Note: the PDK is modified. The flow below ran on IHP SG13G2 with a modified .lib file, in which the cells' delays, pin capacitances and power were randomly rescaled. The results are therefore not those of the original IHP SG13G2. The other PDK files (.lef, .gds, wire RC) are unchanged.

File: src/rtl/uart_pkg.sv
// Shared UART definitions: transmit FSM states and
// default framing / divider constants.
package uart_pkg;

   typedef enum logic [2:0] {
      IDLE,
      WAIT,
      START,
      DATA,
      STOP
   } tx_state_e;

   localparam int UART_DATA_W    = 8;
   localparam int UART_STOP_BITS = 1;
   localparam int TX_DIV         = 217;
   localparam int RX_DIV         = 14;

endpackage

File: src/rtl/uart_rr_arbiter.sv
// Combinational round-robin arbiter: rotate requests to ptr,
// pick the lowest set bit, rotate the index back.
module uart_rr_arbiter #(
   parameter int NUM_REQ = 4,
   parameter int ID_W    = $clog2(NUM_REQ)
) (
   input  logic [NUM_REQ-1:0] req,
   input  logic [ID_W-1:0]    ptr,
   input  logic               en,
   output logic [NUM_REQ-1:0] grant,
   output logic [ID_W-1:0]    grant_idx,
   output logic               any
);

   logic [NUM_REQ-1:0] rot;
   logic [ID_W-1:0]    off;
   logic [ID_W:0]      sum;

   assign rot = NUM_REQ'({req, req} >> ptr);

   always_comb begin
      off = '0;
      for (int i = NUM_REQ - 1; i >= 0; i--) begin
         if (rot[i]) off = ID_W'(i);
      end
   end

   always_comb begin
      sum = {1'b0, ptr} + {1'b0, off};
      if (sum >= (ID_W + 1)'(NUM_REQ)) begin
         sum = sum - (ID_W + 1)'(NUM_REQ);
      end
   end

   assign grant_idx = sum[ID_W-1:0];
   assign any       = en & (|req);
   assign grant     = any ? (NUM_REQ'(1) << grant_idx) : '0;

endmodule

File: src/rtl/uart_tx_scheduler.sv
// Round-robin byte scheduler feeding one 8N1 UART tx line,
// bit timing driven by the baud generator's tx_enb tick.
module uart_tx_scheduler
   import uart_pkg::*;
#(
   parameter int NUM_REQ = 4,
   parameter int DATA_W  = UART_DATA_W,
   parameter int ID_W    = $clog2(NUM_REQ)
) (
   input  logic                      clk,
   input  logic                      rst,
   input  logic                      tx_enb,
   input  logic [NUM_REQ-1:0]        req_valid,
   input  logic [NUM_REQ*DATA_W-1:0] req_data,
   output logic [NUM_REQ-1:0]        req_ready,
   output logic                      tx,
   output logic                      busy,
   output logic [ID_W-1:0]           grant_id
);

   localparam int CNT_W = $clog2(DATA_W);
   localparam logic [CNT_W-1:0] LAST = CNT_W'(DATA_W - 1);

   tx_state_e          state;
   logic [ID_W-1:0]    ptr;
   logic [ID_W-1:0]    ptr_nxt;
   logic [CNT_W-1:0]   bit_cnt;
   logic [DATA_W-1:0]  shift_reg;
   logic [DATA_W-1:0]  win_data;
   logic [NUM_REQ-1:0] arb_grant;
   logic [ID_W-1:0]    win_idx;
   logic               arb_any;
   logic               arb_en;

   // Ready must stay low while reset is held, even once state is IDLE.
   assign arb_en = (state == IDLE) && !rst;

   uart_rr_arbiter #(
      .NUM_REQ (NUM_REQ),
      .ID_W    (ID_W)
   ) u_arb (
      .req       (req_valid),
      .ptr       (ptr),
      .en        (arb_en),
      .grant     (arb_grant),
      .grant_idx (win_idx),
      .any       (arb_any)
   );

   assign req_ready = arb_grant;
   assign win_data  = req_data[win_idx*DATA_W +: DATA_W];
   assign ptr_nxt   = (win_idx == ID_W'(NUM_REQ - 1)) ?
                      '0 : win_idx + 1'b1;

   always_ff @(posedge clk) begin
      if (rst) begin
         state     <= IDLE;
         tx        <= 1'b1;
         busy      <= 1'b0;
         grant_id  <= '0;
         ptr       <= '0;
         bit_cnt   <= '0;
         shift_reg <= '0;
      end else begin
         unique case (state)
            IDLE: begin
               tx <= 1'b1;
               if (arb_any) begin
                  shift_reg <= win_data;
                  grant_id  <= win_idx;
                  ptr       <= ptr_nxt;
                  busy      <= 1'b1;
                  state     <= WAIT;
               end
            end
            WAIT: begin
               if (tx_enb) begin
                  tx    <= 1'b0;
                  state <= START;
               end
            end
            START: begin
               if (tx_enb) begin
                  tx      <= shift_reg[0];
                  bit_cnt <= '0;
                  state   <= DATA;
               end
            end
            DATA: begin
               if (tx_enb) begin
                  if (bit_cnt == LAST) begin
                     tx    <= 1'b1;
                     state <= STOP;
                  end else begin
                     shift_reg <= shift_reg >> 1;
                     tx        <= shift_reg[1];
                     bit_cnt   <= bit_cnt + 1'b1;
                  end
               end
            end
            STOP: begin
               if (tx_enb) begin
                  busy  <= 1'b0;
                  state <= IDLE;
               end
            end
            default: state <= IDLE;
         endcase
      end
   end

endmodule

File: config.mk
export PLATFORM = ihp-sg13g2
export DESIGN_NAME = uart_tx_scheduler
export DESIGN_NICKNAME = d
export VERILOG_FILES = /design/src/rtl/uart_pkg.sv /design/src/rtl/uart_rr_arbiter.sv /design/src/rtl/uart_tx_scheduler.sv
export SDC_FILE = /design/constraint.sdc
export NUM_CORES = 1
export LEC_CHECK = 0
export CAP_MARGIN = 10
export CORE_MARGIN = 35
export CORE_UTILIZATION = 57
export DETAILED_ROUTE_END_ITERATION = 7
export DONT_BUFFER_PORTS = 1
export LIB_FILES = /design/modified/sg13g2_stdcell_typ_1p20V_25C.lib
export PLACE_DENSITY = 0.77
export SKIP_LAST_GASP = 1
export SYNTH_ARGS = -nofsm -noshare
export SYNTH_HDL_FRONTEND = slang
export SYNTH_SLANG_ARGS = --single-unit
File: constraint.sdc
create_clock -name clk -period 1.5 [get_ports clk]
set_clock_uncertainty 0.1 [all_clocks]
set_input_delay 0.3 -clock clk [delete_from_list [all_inputs] [get_ports clk]]
set_output_delay 0.3 -clock clk [all_outputs]
set_load 0.05 [all_outputs]
File: ihp-sg13g2_excerpts/config.mk
# From ihp-sg13g2/config.mk (excerpt)
# The design's config.mk overrides what is set with ?=.
export DONT_USE_CELLS += \
sg13g2_lgcp_1 \
sg13g2_sighold \
sg13g2_slgcp_1 \
sg13g2_dfrbp_2
export IO_PLACER_V ?= Metal2
export IO_PLACER_H ?= Metal3
export MIN_ROUTING_LAYER    ?= Metal2
export MAX_ROUTING_LAYER    ?= Metal5
File: ihp-sg13g2_excerpts/tech.lef
# From ihp-sg13g2/lef/sg13g2_tech.lef (excerpt)
LAYER Metal2
  TYPE ROUTING ;
  DIRECTION VERTICAL ;
  PITCH 0.48 ;
  WIDTH 0.20 ;
END Metal2
LAYER Metal3
  TYPE ROUTING ;
  DIRECTION HORIZONTAL ;
  PITCH 0.42 ;
  WIDTH 0.20 ;
END Metal3
LAYER Metal4
  TYPE ROUTING ;
  DIRECTION VERTICAL ;
  PITCH 0.48 ;
  WIDTH 0.20 ;
END Metal4
LAYER Metal5
  TYPE ROUTING ;
  DIRECTION HORIZONTAL ;
  PITCH 0.42 ;
  WIDTH 0.20 ;
END Metal5
# From ihp-sg13g2/lef/sg13g2_stdcell.lef (excerpt)
SITE CoreSite
  CLASS CORE ;
  SIZE 0.48 BY 3.78 ;
END CoreSite
File: ihp-sg13g2_excerpts/setRC.tcl
# From ihp-sg13g2/setRC.tcl (excerpt)
# kohm/um and pF/um, for estimates until the routed wires are extracted.
set_layer_rc -layer Metal2 -resistance 2.53519E-03 -capacitance 1.69121E-04
set_layer_rc -layer Metal3 -resistance 1.54329E-03 -capacitance 1.82832E-04
set_layer_rc -layer Metal4 -resistance 6.31424E-04 -capacitance 1.66454E-04
set_layer_rc -layer Metal5 -resistance 6.84051E-04 -capacitance 8.57431E-05
set_wire_rc -signal -resistance 2.07259E-03 -capacitance 1.73072E-04
set_wire_rc -clock -resistance 2.48603E-03 -capacitance 1.44812E-04
File: ihp-sg13g2_excerpts/modified/cells.lib
/* modified .lib (not the original values) */
/* An excerpt, not the whole library; the values are the modified ones that the flow read. Cells:
   for some kinds of gate, the type with the most total area after synthesis of the first run. It
   also covers part of the worst setup path after synthesis of the first run. Some of that path's
   arcs have their delay table, with only the index points near the path's slews and loads. Further
   tables are examples, with their first few index points only. Other cells, attributes and tables
   are omitted. */
/* /design/modified/sg13g2_stdcell_typ_1p20V_25C.lib (modified) */
library (sg13g2_stdcell_typ_1p20V_25C) {
  delay_model : table_lookup;
  capacitive_load_unit (1,pf);
  leakage_power_unit : "1pW";
  time_unit : "1ns";
  voltage_unit : "1V";
  nom_voltage : 1.2;
  power_lut_template (POWER_7x7ds1) {
    variable_1 : input_transition_time;
    variable_2 : total_output_net_capacitance;
  }
  lu_table_template (TIMING_DELAY_7x7ds1) {
    variable_1 : input_net_transition;
    variable_2 : total_output_net_capacitance;
  }
  power_lut_template (passive_POWER_7x1ds1) {
    variable_1 : input_transition_time;
  }
  cell (sg13g2_a21oi_1) {
    area : 9.072;
    cell_leakage_power : 77.8444;
    pin (Y) {
      direction : "output";
      function : "!((A1*A2)+B1)";
      timing () {
        related_pin : "A1";
        timing_sense : negative_unate;
        timing_type : combinational;
        cell_rise (TIMING_DELAY_7x7ds1) {
          index_1 ("0.0186, 0.0966");
          index_2 ("0.001, 0.0234, 0.039");
          values ( \
            "0.0497248, 0.189425, 0.28486", \
            "0.0770067, 0.223832, 0.319716" \
          );
        }
      }
      internal_power () {
        related_pin : "B1";
        rise_power (POWER_7x7ds1) {
          index_1 ("0.0186, 0.0966");
          index_2 ("0.001, 0.0234, 0.039");
          values ( \
            "0.00385836, 0.00462819, 0.00455718", \
            "0.0037561, 0.00420002, 0.00428265" \
          );
        }
      }
    }
    pin (A1) {
      direction : "input";
      capacitance : 0.0029235;
    }
    pin (A2) {
      direction : "input";
      capacitance : 0.00295801;
    }
    pin (B1) {
      direction : "input";
      capacitance : 0.00279194;
    }
  }
  cell (sg13g2_and2_1) {
    area : 9.072;
    cell_leakage_power : 83.9421;
    pin (X) {
      direction : "output";
      function : "(A*B)";
      timing () {
        related_pin : "A";
        timing_sense : positive_unate;
        timing_type : combinational;
        cell_rise (TIMING_DELAY_7x7ds1) {
          index_1 ("0.0186, 0.0966");
          index_2 ("0.001, 0.0234");
          values ( \
            "0.0815459, 0.166151", \
            "0.121139, 0.206941" \
          );
        }
      }
    }
    pin (A) {
      direction : "input";
      capacitance : 0.00239001;
    }
    pin (B) {
      direction : "input";
      capacitance : 0.00238395;
    }
  }
  cell (sg13g2_buf_2) {
    area : 9.072;
    pin (X) {
      direction : "output";
      function : "A";
      timing () {
        related_pin : "A";
        timing_sense : positive_unate;
        timing_type : combinational;
        cell_fall (TIMING_DELAY_7x7ds1) {
          index_1 ("0.0186, 0.0966");
          index_2 ("0.001, 0.0468");
          values ( \
            "0.0958449, 0.192432", \
            "0.152806, 0.251434" \
          );
        }
      }
    }
    pin (A) {
      direction : "input";
      capacitance : 0.00261926;
    }
  }
  cell (sg13g2_buf_8) {
    area : 23.5872;
    cell_leakage_power : 505.664;
    pin (X) {
      direction : "output";
      function : "A";
    }
    pin (A) {
      direction : "input";
      capacitance : 0.00856578;
    }
  }
  cell (sg13g2_dfrbpq_1) {
    area : 48.9888;
    cell_leakage_power : 209.312;
    pin (Q) {
      direction : "output";
      function : "IQ";
      timing () {
        related_pin : "CLK";
        timing_sense : non_unate;
        timing_type : rising_edge;
        cell_fall (TIMING_DELAY_7x7ds1) {
          index_1 ("0.0186, 0.0966, 0.174");
          index_2 ("0.001, 0.0234");
          values ( \
            "0.257656, 0.349227", \
            "0.320463, 0.412245", \
            "0.362686, 0.454419" \
          );
        }
      }
    }
    pin (CLK) {
      direction : "input";
      capacitance : 0.00268659;
      internal_power () {
        rise_power (passive_POWER_7x1ds1) {
          index_1 ("0.0186, 0.0966, 0.174");
          values ( \
            "0.0175644, 0.0169502, 0.0169922" \
          );
        }
      }
    }
    pin (D) {
      direction : "input";
      capacitance : 0.00137703;
    }
    pin (RESET_B) {
      direction : "input";
      capacitance : 0.00493406;
    }
    ff (IQ,IQN) {
      clear : "RESET_B'";
      clocked_on : "CLK";
      next_state : "D";
    }
  }
  cell (sg13g2_inv_1) {
    area : 5.4432;
    cell_leakage_power : 30.2415;
    pin (Y) {
      direction : "output";
      function : "!(A)";
      timing () {
        related_pin : "A";
        timing_sense : negative_unate;
        timing_type : combinational;
        cell_rise (TIMING_DELAY_7x7ds1) {
          index_1 ("0.0186, 0.0966");
          index_2 ("0.001, 0.0234");
          values ( \
            "0.0252946, 0.104423", \
            "0.0489951, 0.156676" \
          );
        }
      }
    }
    pin (A) {
      direction : "input";
      capacitance : 0.00232263;
    }
  }
  cell (sg13g2_nand2_1) {
    area : 7.2576;
    cell_leakage_power : 54.4346;
    pin (Y) {
      direction : "output";
      function : "!(A*B)";
      timing () {
        related_pin : "A";
        timing_sense : negative_unate;
        timing_type : combinational;
        cell_rise (TIMING_DELAY_7x7ds1) {
          index_1 ("0.0186, 0.0966, 0.174");
          index_2 ("0.001, 0.0234");
          values ( \
            "0.027716, 0.10597", \
            "0.0533208, 0.158006", \
            "0.0660987, 0.199236" \
          );
        }
      }
    }
    pin (A) {
      direction : "input";
      capacitance : 0.00193357;
    }
    pin (B) {
      direction : "input";
      capacitance : 0.00199534;
    }
  }
  cell (sg13g2_nor2_1) {
    area : 7.2576;
    cell_leakage_power : 28.194;
    pin (Y) {
      direction : "output";
      function : "!(A+B)";
      timing () {
        related_pin : "A";
        timing_sense : negative_unate;
        timing_type : combinational;
        cell_rise (TIMING_DELAY_7x7ds1) {
          index_1 ("0.0186, 0.0966");
          index_2 ("0.001, 0.0234, 0.039");
          values ( \
            "0.0482401, 0.198855, 0.3021", \
            "0.0754522, 0.234646, 0.338239" \
          );
        }
      }
    }
    pin (A) {
      direction : "input";
      capacitance : 0.00203726;
    }
    pin (B) {
      direction : "input";
      capacitance : 0.00195577;
    }
  }
  cell (sg13g2_nor2b_1) {
    area : 9.072;
    pin (Y) {
      direction : "output";
      function : "!(A+!B_N)";
      timing () {
        related_pin : "B_N";
        timing_sense : positive_unate;
        timing_type : combinational;
        cell_rise (TIMING_DELAY_7x7ds1) {
          index_1 ("0.0186, 0.0966, 0.174");
          index_2 ("0.039, 0.0648");
          values ( \
            "0.336943, 0.507566", \
            "0.376114, 0.54691", \
            "0.401079, 0.571998" \
          );
        }
      }
    }
    pin (A) {
      direction : "input";
      capacitance : 0.00195873;
    }
    pin (B_N) {
      direction : "input";
      capacitance : 0.00151817;
    }
  }
  cell (sg13g2_o21ai_1) {
    area : 9.072;
    cell_leakage_power : 43.0576;
    pin (Y) {
      direction : "output";
      function : "!((A1+A2)*B1)";
      timing () {
        related_pin : "A1";
        timing_sense : negative_unate;
        timing_type : combinational;
        cell_rise (TIMING_DELAY_7x7ds1) {
          index_1 ("0.0186, 0.0966, 0.174");
          index_2 ("0.001, 0.0234");
          values ( \
            "0.112962, 0.37793", \
            "0.161139, 0.432694", \
            "0.192464, 0.479563" \
          );
        }
      }
      internal_power () {
        related_pin : "B1";
        rise_power (POWER_7x7ds1) {
          index_1 ("0.0186, 0.0966");
          index_2 ("0.001, 0.0234");
          values ( \
            "0.00189875, 0.00247455", \
            "0.0017268, 0.00220992" \
          );
        }
      }
    }
    pin (A1) {
      direction : "input";
      capacitance : 0.00266352;
    }
    pin (A2) {
      direction : "input";
      capacitance : 0.00263907;
    }
    pin (B1) {
      direction : "input";
      capacitance : 0.00253561;
    }
  }
  cell (sg13g2_or2_1) {
    area : 9.072;
    cell_leakage_power : 49.4048;
    pin (X) {
      direction : "output";
      function : "(A+B)";
      timing () {
        related_pin : "A";
        timing_sense : positive_unate;
        timing_type : combinational;
        cell_fall (TIMING_DELAY_7x7ds1) {
          index_1 ("0.0186, 0.0966");
          index_2 ("0.001, 0.0234");
          values ( \
            "0.179893, 0.305309", \
            "0.236851, 0.363863" \
          );
        }
      }
    }
    pin (A) {
      direction : "input";
      capacitance : 0.00180219;
    }
    pin (B) {
      direction : "input";
      capacitance : 0.0016769;
    }
  }
  cell (sg13g2_tiehi) {
    area : 7.2576;
    cell_leakage_power : 23.2264;
    pin (L_HI) {
      direction : "output";
      function : "1";
    }
  }
}
The following results are with the modified .lib, not the original.
* Word level (Yosys, flattened, before mapping) *
Index checks and enable logic that the tools add are counted.

word-level totals
  bits in registers = 20
  latch bits = 0
  memory bits (writable) = 0
  ROM bits = 0
  input port bits = 39
  output and inout bits = 8
  memories kept = 0

operators by class
  $add $sub $neg = 4
  multiply operators = 0
  div/mod/pow operators = 0
  magnitude comparators = 1
  equality and inequality tests = 13
  shifts and indexed selects = 3
  multiplexer cells = 28
  bitwise gates (word level) = 1
  reduce and logical (&&, ||, !) cells = 14

operators with widths
  operator                                                  count
  indexed part select 32 x 6 -> 8 bit                       1
  two-way mux 3 bit                                         8
  two-way mux 8 bit                                         3
  case mux 8 bit (2 select lines)                           1
  case mux 3 bit (5 select lines)                           1
  two-way mux 2 bit                                         6
  inequality test 2 bit, second input constant              6
  AND reduction 4 bit                                       3
  >> shifter 8 x 2 -> 4 bit                                 1
  equality test 3 x 2 -> 1 bit, second input constant       2
  equality test 3 bit, second input constant                2
  case mux 3 bit (2 select lines)                           1
  AND reduction 6 bit                                       1
  nonzero test 2 bit                                        3
  two-way mux 1 bit                                         5
  two-way mux 4 bit                                         1
  case mux 1 bit (4 select lines)                           1
  nonzero test 4 bit                                        1
  OR reduction 4 bit                                        1
  left shift 1 x 2 -> 4 bit, first input constant           1
  adder 2 x 2 -> 3 bit                                      1
  adder 3 x 1 -> 3 bit, second input constant               1
  equality test 3 x 1 -> 1 bit, second input constant       1
  greater-or-equal comparator 3 bit, second input constant  1
  other kinds (11)                                          11

* Longest topological paths before layout *
Gate-level depths: netlist of the first run.

  word-level depth = 11
  gate-level depth with buffers = 8
  depth with buffers taken out = 6

* By module *
From an unflattened synthesis of the first run, not the netlist that was laid out.

unflattened totals
  cells, all modules = 173
  area, all modules = 2786.8 sq um

modules (own cells, without submodules)
  module             instances  cells an instance  area each (sq um)
  uart_tx_scheduler  1          135                2436.6
  uart_rr_arbiter    1          38                 350.2

* Worst setup path before layout of the first run *
No wires, ideal clock.

  kind = reg-to-output
  from = reg state[2]
  to = out req_ready[0]
  data arrival time = 1.470 ns
  required time = 1.100 ns
  slack = -0.370 ns
  stages on the path, launching flop included = 6
  path buffers = 1
  cells stage by stage = dfrbpq_1 or2_1 buf_2 or2_1 nor2_1 nor2b_1

between the ends
  longest elaborated chain between the ends = 4

ends and longest elaborated chain
  element                 RTL line                 RTL
  start, declared         uart_tx_scheduler.sv:24  tx_state_e state;
  start signal, assigned  uart_tx_scheduler.sv:57  state <= IDLE;
  start signal, assigned  uart_tx_scheduler.sv:73  state <= WAIT;
  start signal, assigned  uart_tx_scheduler.sv:79  state <= START;
  logical NOT 3 bit       uart_tx_scheduler.sv:36  assign arb_en = (state == IDLE) && !rst;
  logical AND 1 bit       uart_tx_scheduler.sv:36
  bitwise AND 1 bit       uart_rr_arbiter.sv:36    assign any = en & (|req);
  two-way mux 4 bit       uart_rr_arbiter.sv:37    assign grant = any ? (NUM_REQ'(1) << grant_idx) : '0;
  end, declared           uart_tx_scheduler.sv:15  output logic [NUM_REQ-1:0] req_ready,

No other way between the ends.

* Worst setup path in the final report of the first run *
  from = reg ptr[1]
  to = out req_ready[2]

between the ends
  longest elaborated chain between the ends = 10
  elaborated cells on any way between the ends = 11
  those cells by class = add/sub (2); order compare (1); shift (2); mux (6)

ends and longest elaborated chain
  element                                                                         RTL line                                      RTL
  start, declared                                                                 uart_tx_scheduler.sv:25                       logic [ID_W-1:0] ptr;
  start signal, assigned                                                          uart_tx_scheduler.sv:71                       ptr <= ptr_nxt;
  >> shifter 8 x 2 -> 4 bit                                                       uart_rr_arbiter.sv:19                         assign rot = NUM_REQ'({req, req} >> ptr);
  two-way mux 2 bit (4 in a row)                                                  uart_rr_arbiter.sv:24                         if (rot[i]) off = ID_W'(i);
  adder 2 x 2 -> 3 bit *                                                          uart_rr_arbiter.sv:29                         sum = {1'b0, ptr} + {1'b0, off};
  greater-or-equal comparator 3 bit or subtractor 2 x 1 -> 2 bit (tied branches)  uart_rr_arbiter.sv:30, uart_rr_arbiter.sv:31
  two-way mux 2 bit *                                                             uart_rr_arbiter.sv:30                         if (sum >= (ID_W + 1)'(NUM_REQ)) begin
  left shift 1 x 2 -> 4 bit *                                                     uart_rr_arbiter.sv:37
  two-way mux 4 bit *                                                             uart_rr_arbiter.sv:37

Every way passes the cells marked *; elsewhere a longest branch is shown, timed or not.

* Use of the excerpt's cells after synthesis of the first run *
instances and area
  cell                           count  total area (sq um)
  dfrbpq_1                       20     979.8
  o21ai_1                        32     290.3
  a21oi_1                        16     145.2
  nand2_1                        20     145.2
  buf_8                          5      117.9
  nor2_1                         15     108.9
  and2_1                         8      72.6
  or2_1                          8      72.6
  inv_1                          10     54.4
  buf_2                          4      36.3
  nor2b_1                        4      36.3
  tiehi                          1      7.3
  types not in the excerpt (20)  81     936.0
  total                          224    3002.6

* Cell delays on the worst setup path before layout of the first run *
No wires, ideal clock.

launch
  kind = reg-to-output
  clock arrival at the launching flip-flop = 0.0000 ns

arc by arc
  cell      arc     edges       slew at the input (ns)  load (pF)  arc delay (ns)  output arrival (ns)
  dfrbpq_1  CLK->Q  rise->fall  0.0000                  0.0158     0.3030          0.3030
  or2_1     A->X    fall->fall  0.0948                  0.0026     0.2445          0.5475
  buf_2     A->X    fall->fall  0.0534                  0.0113     0.1433          0.6908
  or2_1     A->X    fall->fall  0.0498                  0.0091     0.2480          0.9388
  nor2_1    A->Y    fall->rise  0.0898                  0.0040     0.0941          1.0329
  nor2b_1   B_N->Y  rise->rise  0.0737                  0.0500     0.4374          1.4703

end of the path
  data arrival time = 1.4703 ns
  required time = 1.1000 ns
  slack = -0.3703 ns

The following results are with the modified .lib, not the original.
==> results by group, run 1 <==
Run
  – Max-cap violations: 0

Clock tree
  – H-tree depth: 2
  – Insertion delay to the later sink of the worst-skew pair: between 300 and 400 ps
  – Max Buffers Root-to-Sink: 2
  – CTS clk-pin slew, worst paths: ~70 ps
  – Clk sinks: 20
  – CTS tree: done
  – Root Buffer: buf_4
  – CTS Buf Count: 5

Synth
  – Synth area leaders: dfrbpq_1, o21ai_1, a21oi_1, a221oi_1, nand2_1
  – Avg Inst Size Synth: ~13 sq um
  – Most frequent cells after synthesis: o21ai_1, dfrbpq_1, nand2_1
  – Synth Register Bits: 20
  – Synthesized area: 3000 sq um
  – Top-count cell post-synth: o21ai_1
  – Post-synthesis sequential area ratio: about a third
  – Cell taking the most area after synthesis: dfrbpq_1
  – Top FF cell, synth: dfrbpq_1
  – Top-area cell type share of the netlist area: 32.6%
  – Post-Syn Instances: about 220
  – Synth warn: 1
  – Post-synthesis cell type count: 32

Timing
  – Fin worst setup slack: -529 ps
  – Slew at the pin with the worst max-slew slack: 412 ps
  – Hold slack: 32.4 ps
  – Setup-failing EPs final: 19
  – Pins Over Slew Limit: 0
  – Relative slew margins: 83.6%
  – Final TNS setup: -5730 ps
  – Part of the cycle the worst path needs: 135%
  – RSZ-0062 raised after global routing: true
  – Fin. Hold Viols: 0
  – Pins over their fanout limit: 0
  – Fmax: 0.493 GHz
  – Fin crit period: 2030 ps

Floorplan
  – Initial Util: between 60% and 70%
  – Die height: 143 um
  – Core ar.: approximately 4900 sq um
  – Top Ports: 47
  – Die width: 143 um
  – DIE AREA: a little over 20000 sq um
  – Well-Tap Cells: 0
  – Row count: 18

Routing
  – DR vias: 1917
  – DRC errors left: 0
  – Antenna Violating Nets Remaining: 0
  – Vias/cell: between 6 and 7
  – Wire per inst: ~28 um
  – Metal3 routed WL: about 3400 um
  – DRT Pass-1 Iters: 4
  – Routed wl Metal4: 564 um
  – Post-Route WL: between 8000 and 9000 um
  – Iteration-0 DRC Markers: around 220
  – Wl on Metal2: 4410 um

Global route
  – Total congestion overflow: 0
  – Metal3 GRT Util: 8.06%
  – Metal2 Use GR: between 10% and 20%
  – Metal4 GRT Util: 0%
  – GRT busiest layer: Metal2
  – Initial antenna violation count: 0
  – Gr usage total: 5.46%
  – Number of global-route vias before repair: about 1800
  – Largest net degree at the start of global routing: 14
  – First-pass GRT wire length: 12400 um

Cells and area
  – Final Non-Filler Cells: between 200 and 300
  – Share of cells above drive strength 1: 15.9%
  – Layout Area Growth over Synthesis: 21.0%
  – Design area: between 3000 and 4000 sq um
  – Fill count: about 240
  – Post-route core utilization: between 70 and 80%
  – Largest register FFs: 8
  – Post-layout nets: ~330
  – Antenna cells: 0

Pwr
  – IR drop worst, VDD: 4410 uV
  – LEAKAGE: ~49 nW
  – Pwr per Cell Area: 577 nW/um^2
  – Pwr Total: about 2.1 mW

Run status
  – Status: complete, but fails checks
  – Failing checks: negative setup slack

Setup path
  – Worst Path Max Fanout: 7
  – Critical path class: reg -> out
  – Startpoint types: flop
  – R2r setup slk: -450 ps
  – Critical path arrival: between 1500 and 2000 ps
  – Req. time, crit path: between 1000 and 1500 ps
  – Crit. End Element: output pin

Hold path
  – Hold Crit Class: in -> reg

Placement
  – GPL Wtd Cong: approximately 0.54
  – Post-placement cell count: roughly 270
  – Pre-CTS WS: -317 ps
  – DP HPWL: between 6000 and 7000 um
  – Placed inst area: about 3300 sq um
  – # port buffers: 0
-- area by class of cell --
cell class | count | area (sq um) | area share [%]
timing repair buffer | 56 | 541 | 14.9
tie | 20 | 145 | 3.99
inverter | 11 | 72.6 | 2.00
clock buffer | 8 | 94.3 | 2.60
multi-input combinational | 180 | 1790 | 49.4
sequential | 20 | 987 | 27.2
-- what timing repair did --
item / CTS / global route
resized for setup: 3 / 11
endpoints found under the hold margin: 6 / 0
hold buffers: 1 / 0
setup endpoints to repair: 18 / 19
setup buffers: 7 / 11
gates cloned: 0 / 0
pin swaps: 9 / 16
-- cells by family after synthesis --
group / Yosys count / synth area share (%)
buffers and inverters: 23 / 8.52
AND/OR/NAND/NOR: 106 / 32.6
flip-flops: 20 / 32.6
other: 1 / 0.242
AO/OA/AOI/OAI: 74 / 26.0
-- layer usage --
layer	vias to the layer above	share of wire, %
Metal3	90	40
Metal2	886	53
Metal4	0	6.8
Metal5	-	0
Metal1	941	-
-- critical path: stages (launching register included) --
cell and delay, ps:
dfrbpq_2 370, nor2b_2 80, o21ai_1 130, o21ai_1 90, inv_1 70, o21ai_1 260, and2_2 310
-- where the power goes --
| part | switching (mW) | internal [mW] |
|---|---|---|
| registers | 0.0306 | 1.26 |
| logic | 0.184 | 0.249 |
| clock network | 0.115 | 0.256 |
-- path summary, 6_finish.rpt --
path	startpoint	endpoint	depth (start not counted)
min reg2reg	shift_reg[6]	shift_reg[6]	2
max	ptr[1]	req_ready[2]	6
max reg2reg	ptr[1]	shift_reg[4]	8
min	rst	tx	1
-- layout by cell type, fill, tap and decap left out, types with 7 or more instances in the layout --
master | synthesis | final
buf_1 | 1 | 43
o21ai_1 | 32 | 32
tiehi | 1 | 20
nand2_1 | 20 | 19
dfrbpq_1 | 20 | 16
a21oi_1 | 16 | 15
nand3_1 | 14 | 14
nor2_1 | 15 | 13
nand2b_1 | 11 | 11
a221oi_1 | 10 | 10
nand4_1 | 9 | 9
inv_1 | 10 | 8
or2_1 | 8 | 8
buf_4 | 2 | 7
buf_2 | 4 | 7
Note: power is estimated with default switching activity, not from simulation.
==> inputs of run 2 (changes only) <==
--- a/config.mk
+++ b/config.mk
@@ -15,4 +15,5 @@
 export SKIP_LAST_GASP = 1
 export SYNTH_ARGS = -nofsm -noshare
 export SYNTH_HDL_FRONTEND = slang
+export SYNTH_HIERARCHICAL = 1
 export SYNTH_SLANG_ARGS = --single-unit
==> constraint.sdc (replaced) <==
create_clock -name clk -period 1.6 [get_ports clk]
set_clock_uncertainty 0.1 [all_clocks]
set_input_delay 0.32 -clock clk [delete_from_list [all_inputs] [get_ports clk]]
set_output_delay 0.32 -clock clk [all_outputs]
set_load 0.05 [all_outputs]
The following results are with the modified .lib, not the original.
==> results by group, run 2 <==
Cells and area
  – Largest register FFs: 8 (unchanged)
  – Most frequent cells in the layout: buf_1, tiehi, nor3_2
  – Post-layout nets: 279 (-16%)
  – Fill count: 180 (-26%)
  – Multi-input combinational cell area: 1680 sq um (-6.3%)
  – Share of cells above drive strength 1: 25.8% (+9.9 points)
  – Post-route core utilization: 79.6% (+5.9 points)
  – Commonest non-fill, non-tap cell in the layout: buf_1
  – Register area: 991 sq um (+0.37%)
  – Antenna cells: 0 (unchanged)
  – Layout Area Growth over Synthesis: 27.7%

Floorplan
  – Well-Tap Cells: 0 (unchanged)
  – Initial Util: 62.3% (+1.4 points)
  – Die width: 140 um (-1.9%)
  – Top Ports: 47 (unchanged)
  – Die height: 140 um (-1.9%)
  – Row count: 17 (-1)
  – DIE AREA: 19600 sq um (-3.7%)
  – Core ar.: 4470 sq um (-9.3%)

Synth
  – Top-count cell post-synth: dfrbpq_1
  – Avg Inst Size Synth: 16.1 sq um (+20%)
  – Synth Register Bits: 20 (unchanged)
  – Post-Syn Instances: 173 (-23%)
  – Post-synthesis cell type count: 33 (+3.1%)
  – Simple-gate share of the synthesized area: 27.7% (-4.9 points)
  – Most frequent cells after synthesis: dfrbpq_1, nor3_1, a21oi_1
  – Proportion of synthesized area in mux cells: 15.5% (+15 points)
  – Post-synthesis sequential area ratio: 35.2% (+2.5 points)
  – Synthesized area: 2790 sq um (-7.2%)
  – Cell taking the most area after synthesis: dfrbpq_1
  – Xor-xnor portion of the synthesized cell area: 0.521% (+0.52 points)
  – Top-area cell type share of the netlist area: 35.2% (+2.5 points)
  – Top FF cell, synth: dfrbpq_1
  – Synth area leaders: dfrbpq_1, mux4_1, nor3_1, a21oi_1, nor3_2
  – Synth warn: 4 (+3)
  – Largest family of logic cells by synthesized area: simple AND/OR/NAND/NOR gates
  – Post-synthesis compound-gate area fraction: 13.5% (-12 points)

Setup path
  – Critical path class: reg -> out
  – Buffers and inverters on the worst path: 3 (+2)
  – CP max stage delay: 370 ps (about the same)
  – Critical path arrival: 1840 ps (+210 ps)
  – Slowest-stage cell, CP: dfrbpq_2
  – Most used cell, CP: buf_8
  – Req. time, crit path: 1180 ps (+80 ps)
  – Startpoint types: flop
  – CP top delay family: buffers and inverters
  – Crit. End Element: output pin
  – Worst Path Max Fanout: 4 (-3)
  – CP Cell Sequence: buf_8 -> nor3_2 -> or2_1 -> a21o_1 -> buf_2 -> a221oi_1 -> buf_8

Routing
  – DRT Pass-1 Iters: 4 (unchanged)
  – Wire per inst: 29.5 um (+4.4%)
  – Post-Route WL: 7080 um (-15%)
  – DRC errors left: 0 (unchanged)
  – Antenna Violating Nets Remaining: 0 (unchanged)
  – DR vias: 1554 (-19%)
  – Vias/cell: 6.48 (-0.36%)
  – Iteration-0 DRC Markers: 128 (-41%)

Timing
  – Fin. Hold Viols: 0 (unchanged)
  – Setup-failing EPs final: 16 (-3)
  – Slew at the pin with the worst max-slew slack: 411 ps (-0.859 ps)
  – Part of the cycle the worst path needs: 141%
  – Pins Over Slew Limit: 0 (unchanged)
  – RSZ-0062 raised after global routing: true
  – Fin worst setup slack: -661 ps (-131 ps)
  – Hold slack: 79.6 ps (+47.2 ps)
  – Pins over their fanout limit: 0 (unchanged)
  – Fin crit period: roughly 2300 ps
  – Relative slew margins: 83.6% (about the same)
  – Fmax: ~0.44 GHz

Clock tree
  – H-tree depth: 2 (unchanged)
  – CTS clk-pin slew, worst paths: 70 ps (about the same)
  – Max Buffers Root-to-Sink: 2 (unchanged)
  – Insertion delay to the later sink of the worst-skew pair: 320 ps (about the same)
  – CTS tree: done
  – Clk sinks: 20 (unchanged)
  – Root Buffer: buf_4
  – CTS Buf Count: 5 (unchanged)

Hold path
  – Hold Crit Class: in -> reg

Global route
  – Number of global-route vias before repair: 1483 (-19%)
  – First-pass GRT wire length: 10100 um (-19%)
  – Initial antenna violation count: 0 (unchanged)
  – Total congestion overflow: 0 (unchanged)
  – Largest net degree at the start of global routing: 16 (+2)
  – Gr usage total: 4.59% (-0.88 points)

Placement
  – GPL Wtd Cong: 0.586 (+8.7%)
  – # port buffers: 0 (unchanged)
  – DP HPWL: 5480 um (-16%)
  – Pre-CTS WS: -588 ps (-272 ps)

Run status
  – Status: complete, but fails checks
  – Failing checks: negative setup slack

Pwr
  – IR drop worst, VDD: 4770 uV (+8.2%)
  – LEAKAGE: 42.0 nW (-14%)
  – Pwr per Cell Area: 619 nW/um^2 (+7.3%)

Run
  – Max-cap violations: 0 (unchanged)
## run 2: cell types whose count changed after synthesis, sizes merged, moves of 6 or more
cell,previous run,this run
nand3,14,5
nand2,20,11
nand2b,12,6
nand4,9,2
nor3,8,25
nor2,16,8
or2,8,2
o21ai,32,13
mux4,0,8
a221oi,10,2
mux2,0,7
## run 2: path summary, 6_finish.rpt
path	end	depth (start not counted)	from	slack (ps)
worst max-delay path	req_ready[2]	7	ptr[1]	-660
worst min-delay path	tx	2	rst	80
worst max register to register	shift_reg[0]	8	ptr[0]	-600
worst min register to register	bit_cnt[2]	2	bit_cnt[2]	380
## run 2: cell type report
type                       instances  share of cell area (%)
clock buffer                       7                    2.45
timing repair buffer              50                    16.3
inverter                          13                    2.09
sequential                        20                    27.8
tie                               20                    4.08
multi-input combinational        130                    47.2
## run 2: repair_timing
item / CTS / global route
pin swaps: 4 / 11
resized for setup: 13 / 14
setup buffers: 3 / 3
endpoints found under the hold margin: 15 / 0
hold buffers: 1 / 0
setup endpoints to repair: 17 / 20
## run 2: cells by family (layout without fill, tap and decap cells)
group / Yosys count / count (layout)
AO/OA/AOI/OAI: 38 / 38
multiplexers: 15 / 15
AND/OR/NAND/NOR: 76 / 76
other: 1 / 20
buffers and inverters: 22 / 70
XOR/XNOR: 1 / 1
flip-flops: 20 / 20
## run 2: metal layers
layer,global-route usage (%),routed length (um),vias up
Metal1,-,-,766
Metal2,11.3,3670,721
Metal3,7.44,3130,67
Metal4,0,283,0
Metal5,0,0,-
## run 2: power by group
part           switching [mW]  internal, mW  total [mW]
sequential             0.0283          1.18        1.21
clock                   0.117         0.228       0.345
combinational           0.222         0.426       0.648
## run 2: metrics by stage
stage	cells	total power [mW]	cell area [sq um]	TNS [ps]
floorplan	192	1.65	2990	-4480
global placement	224	1.76	3240	-5580
detailed placement	224	1.77	3240	-6340
CTS	235	2.15	3430	-7110
global route	240	2.26	3560	-9610
finish	240	2.20	3560	-7660
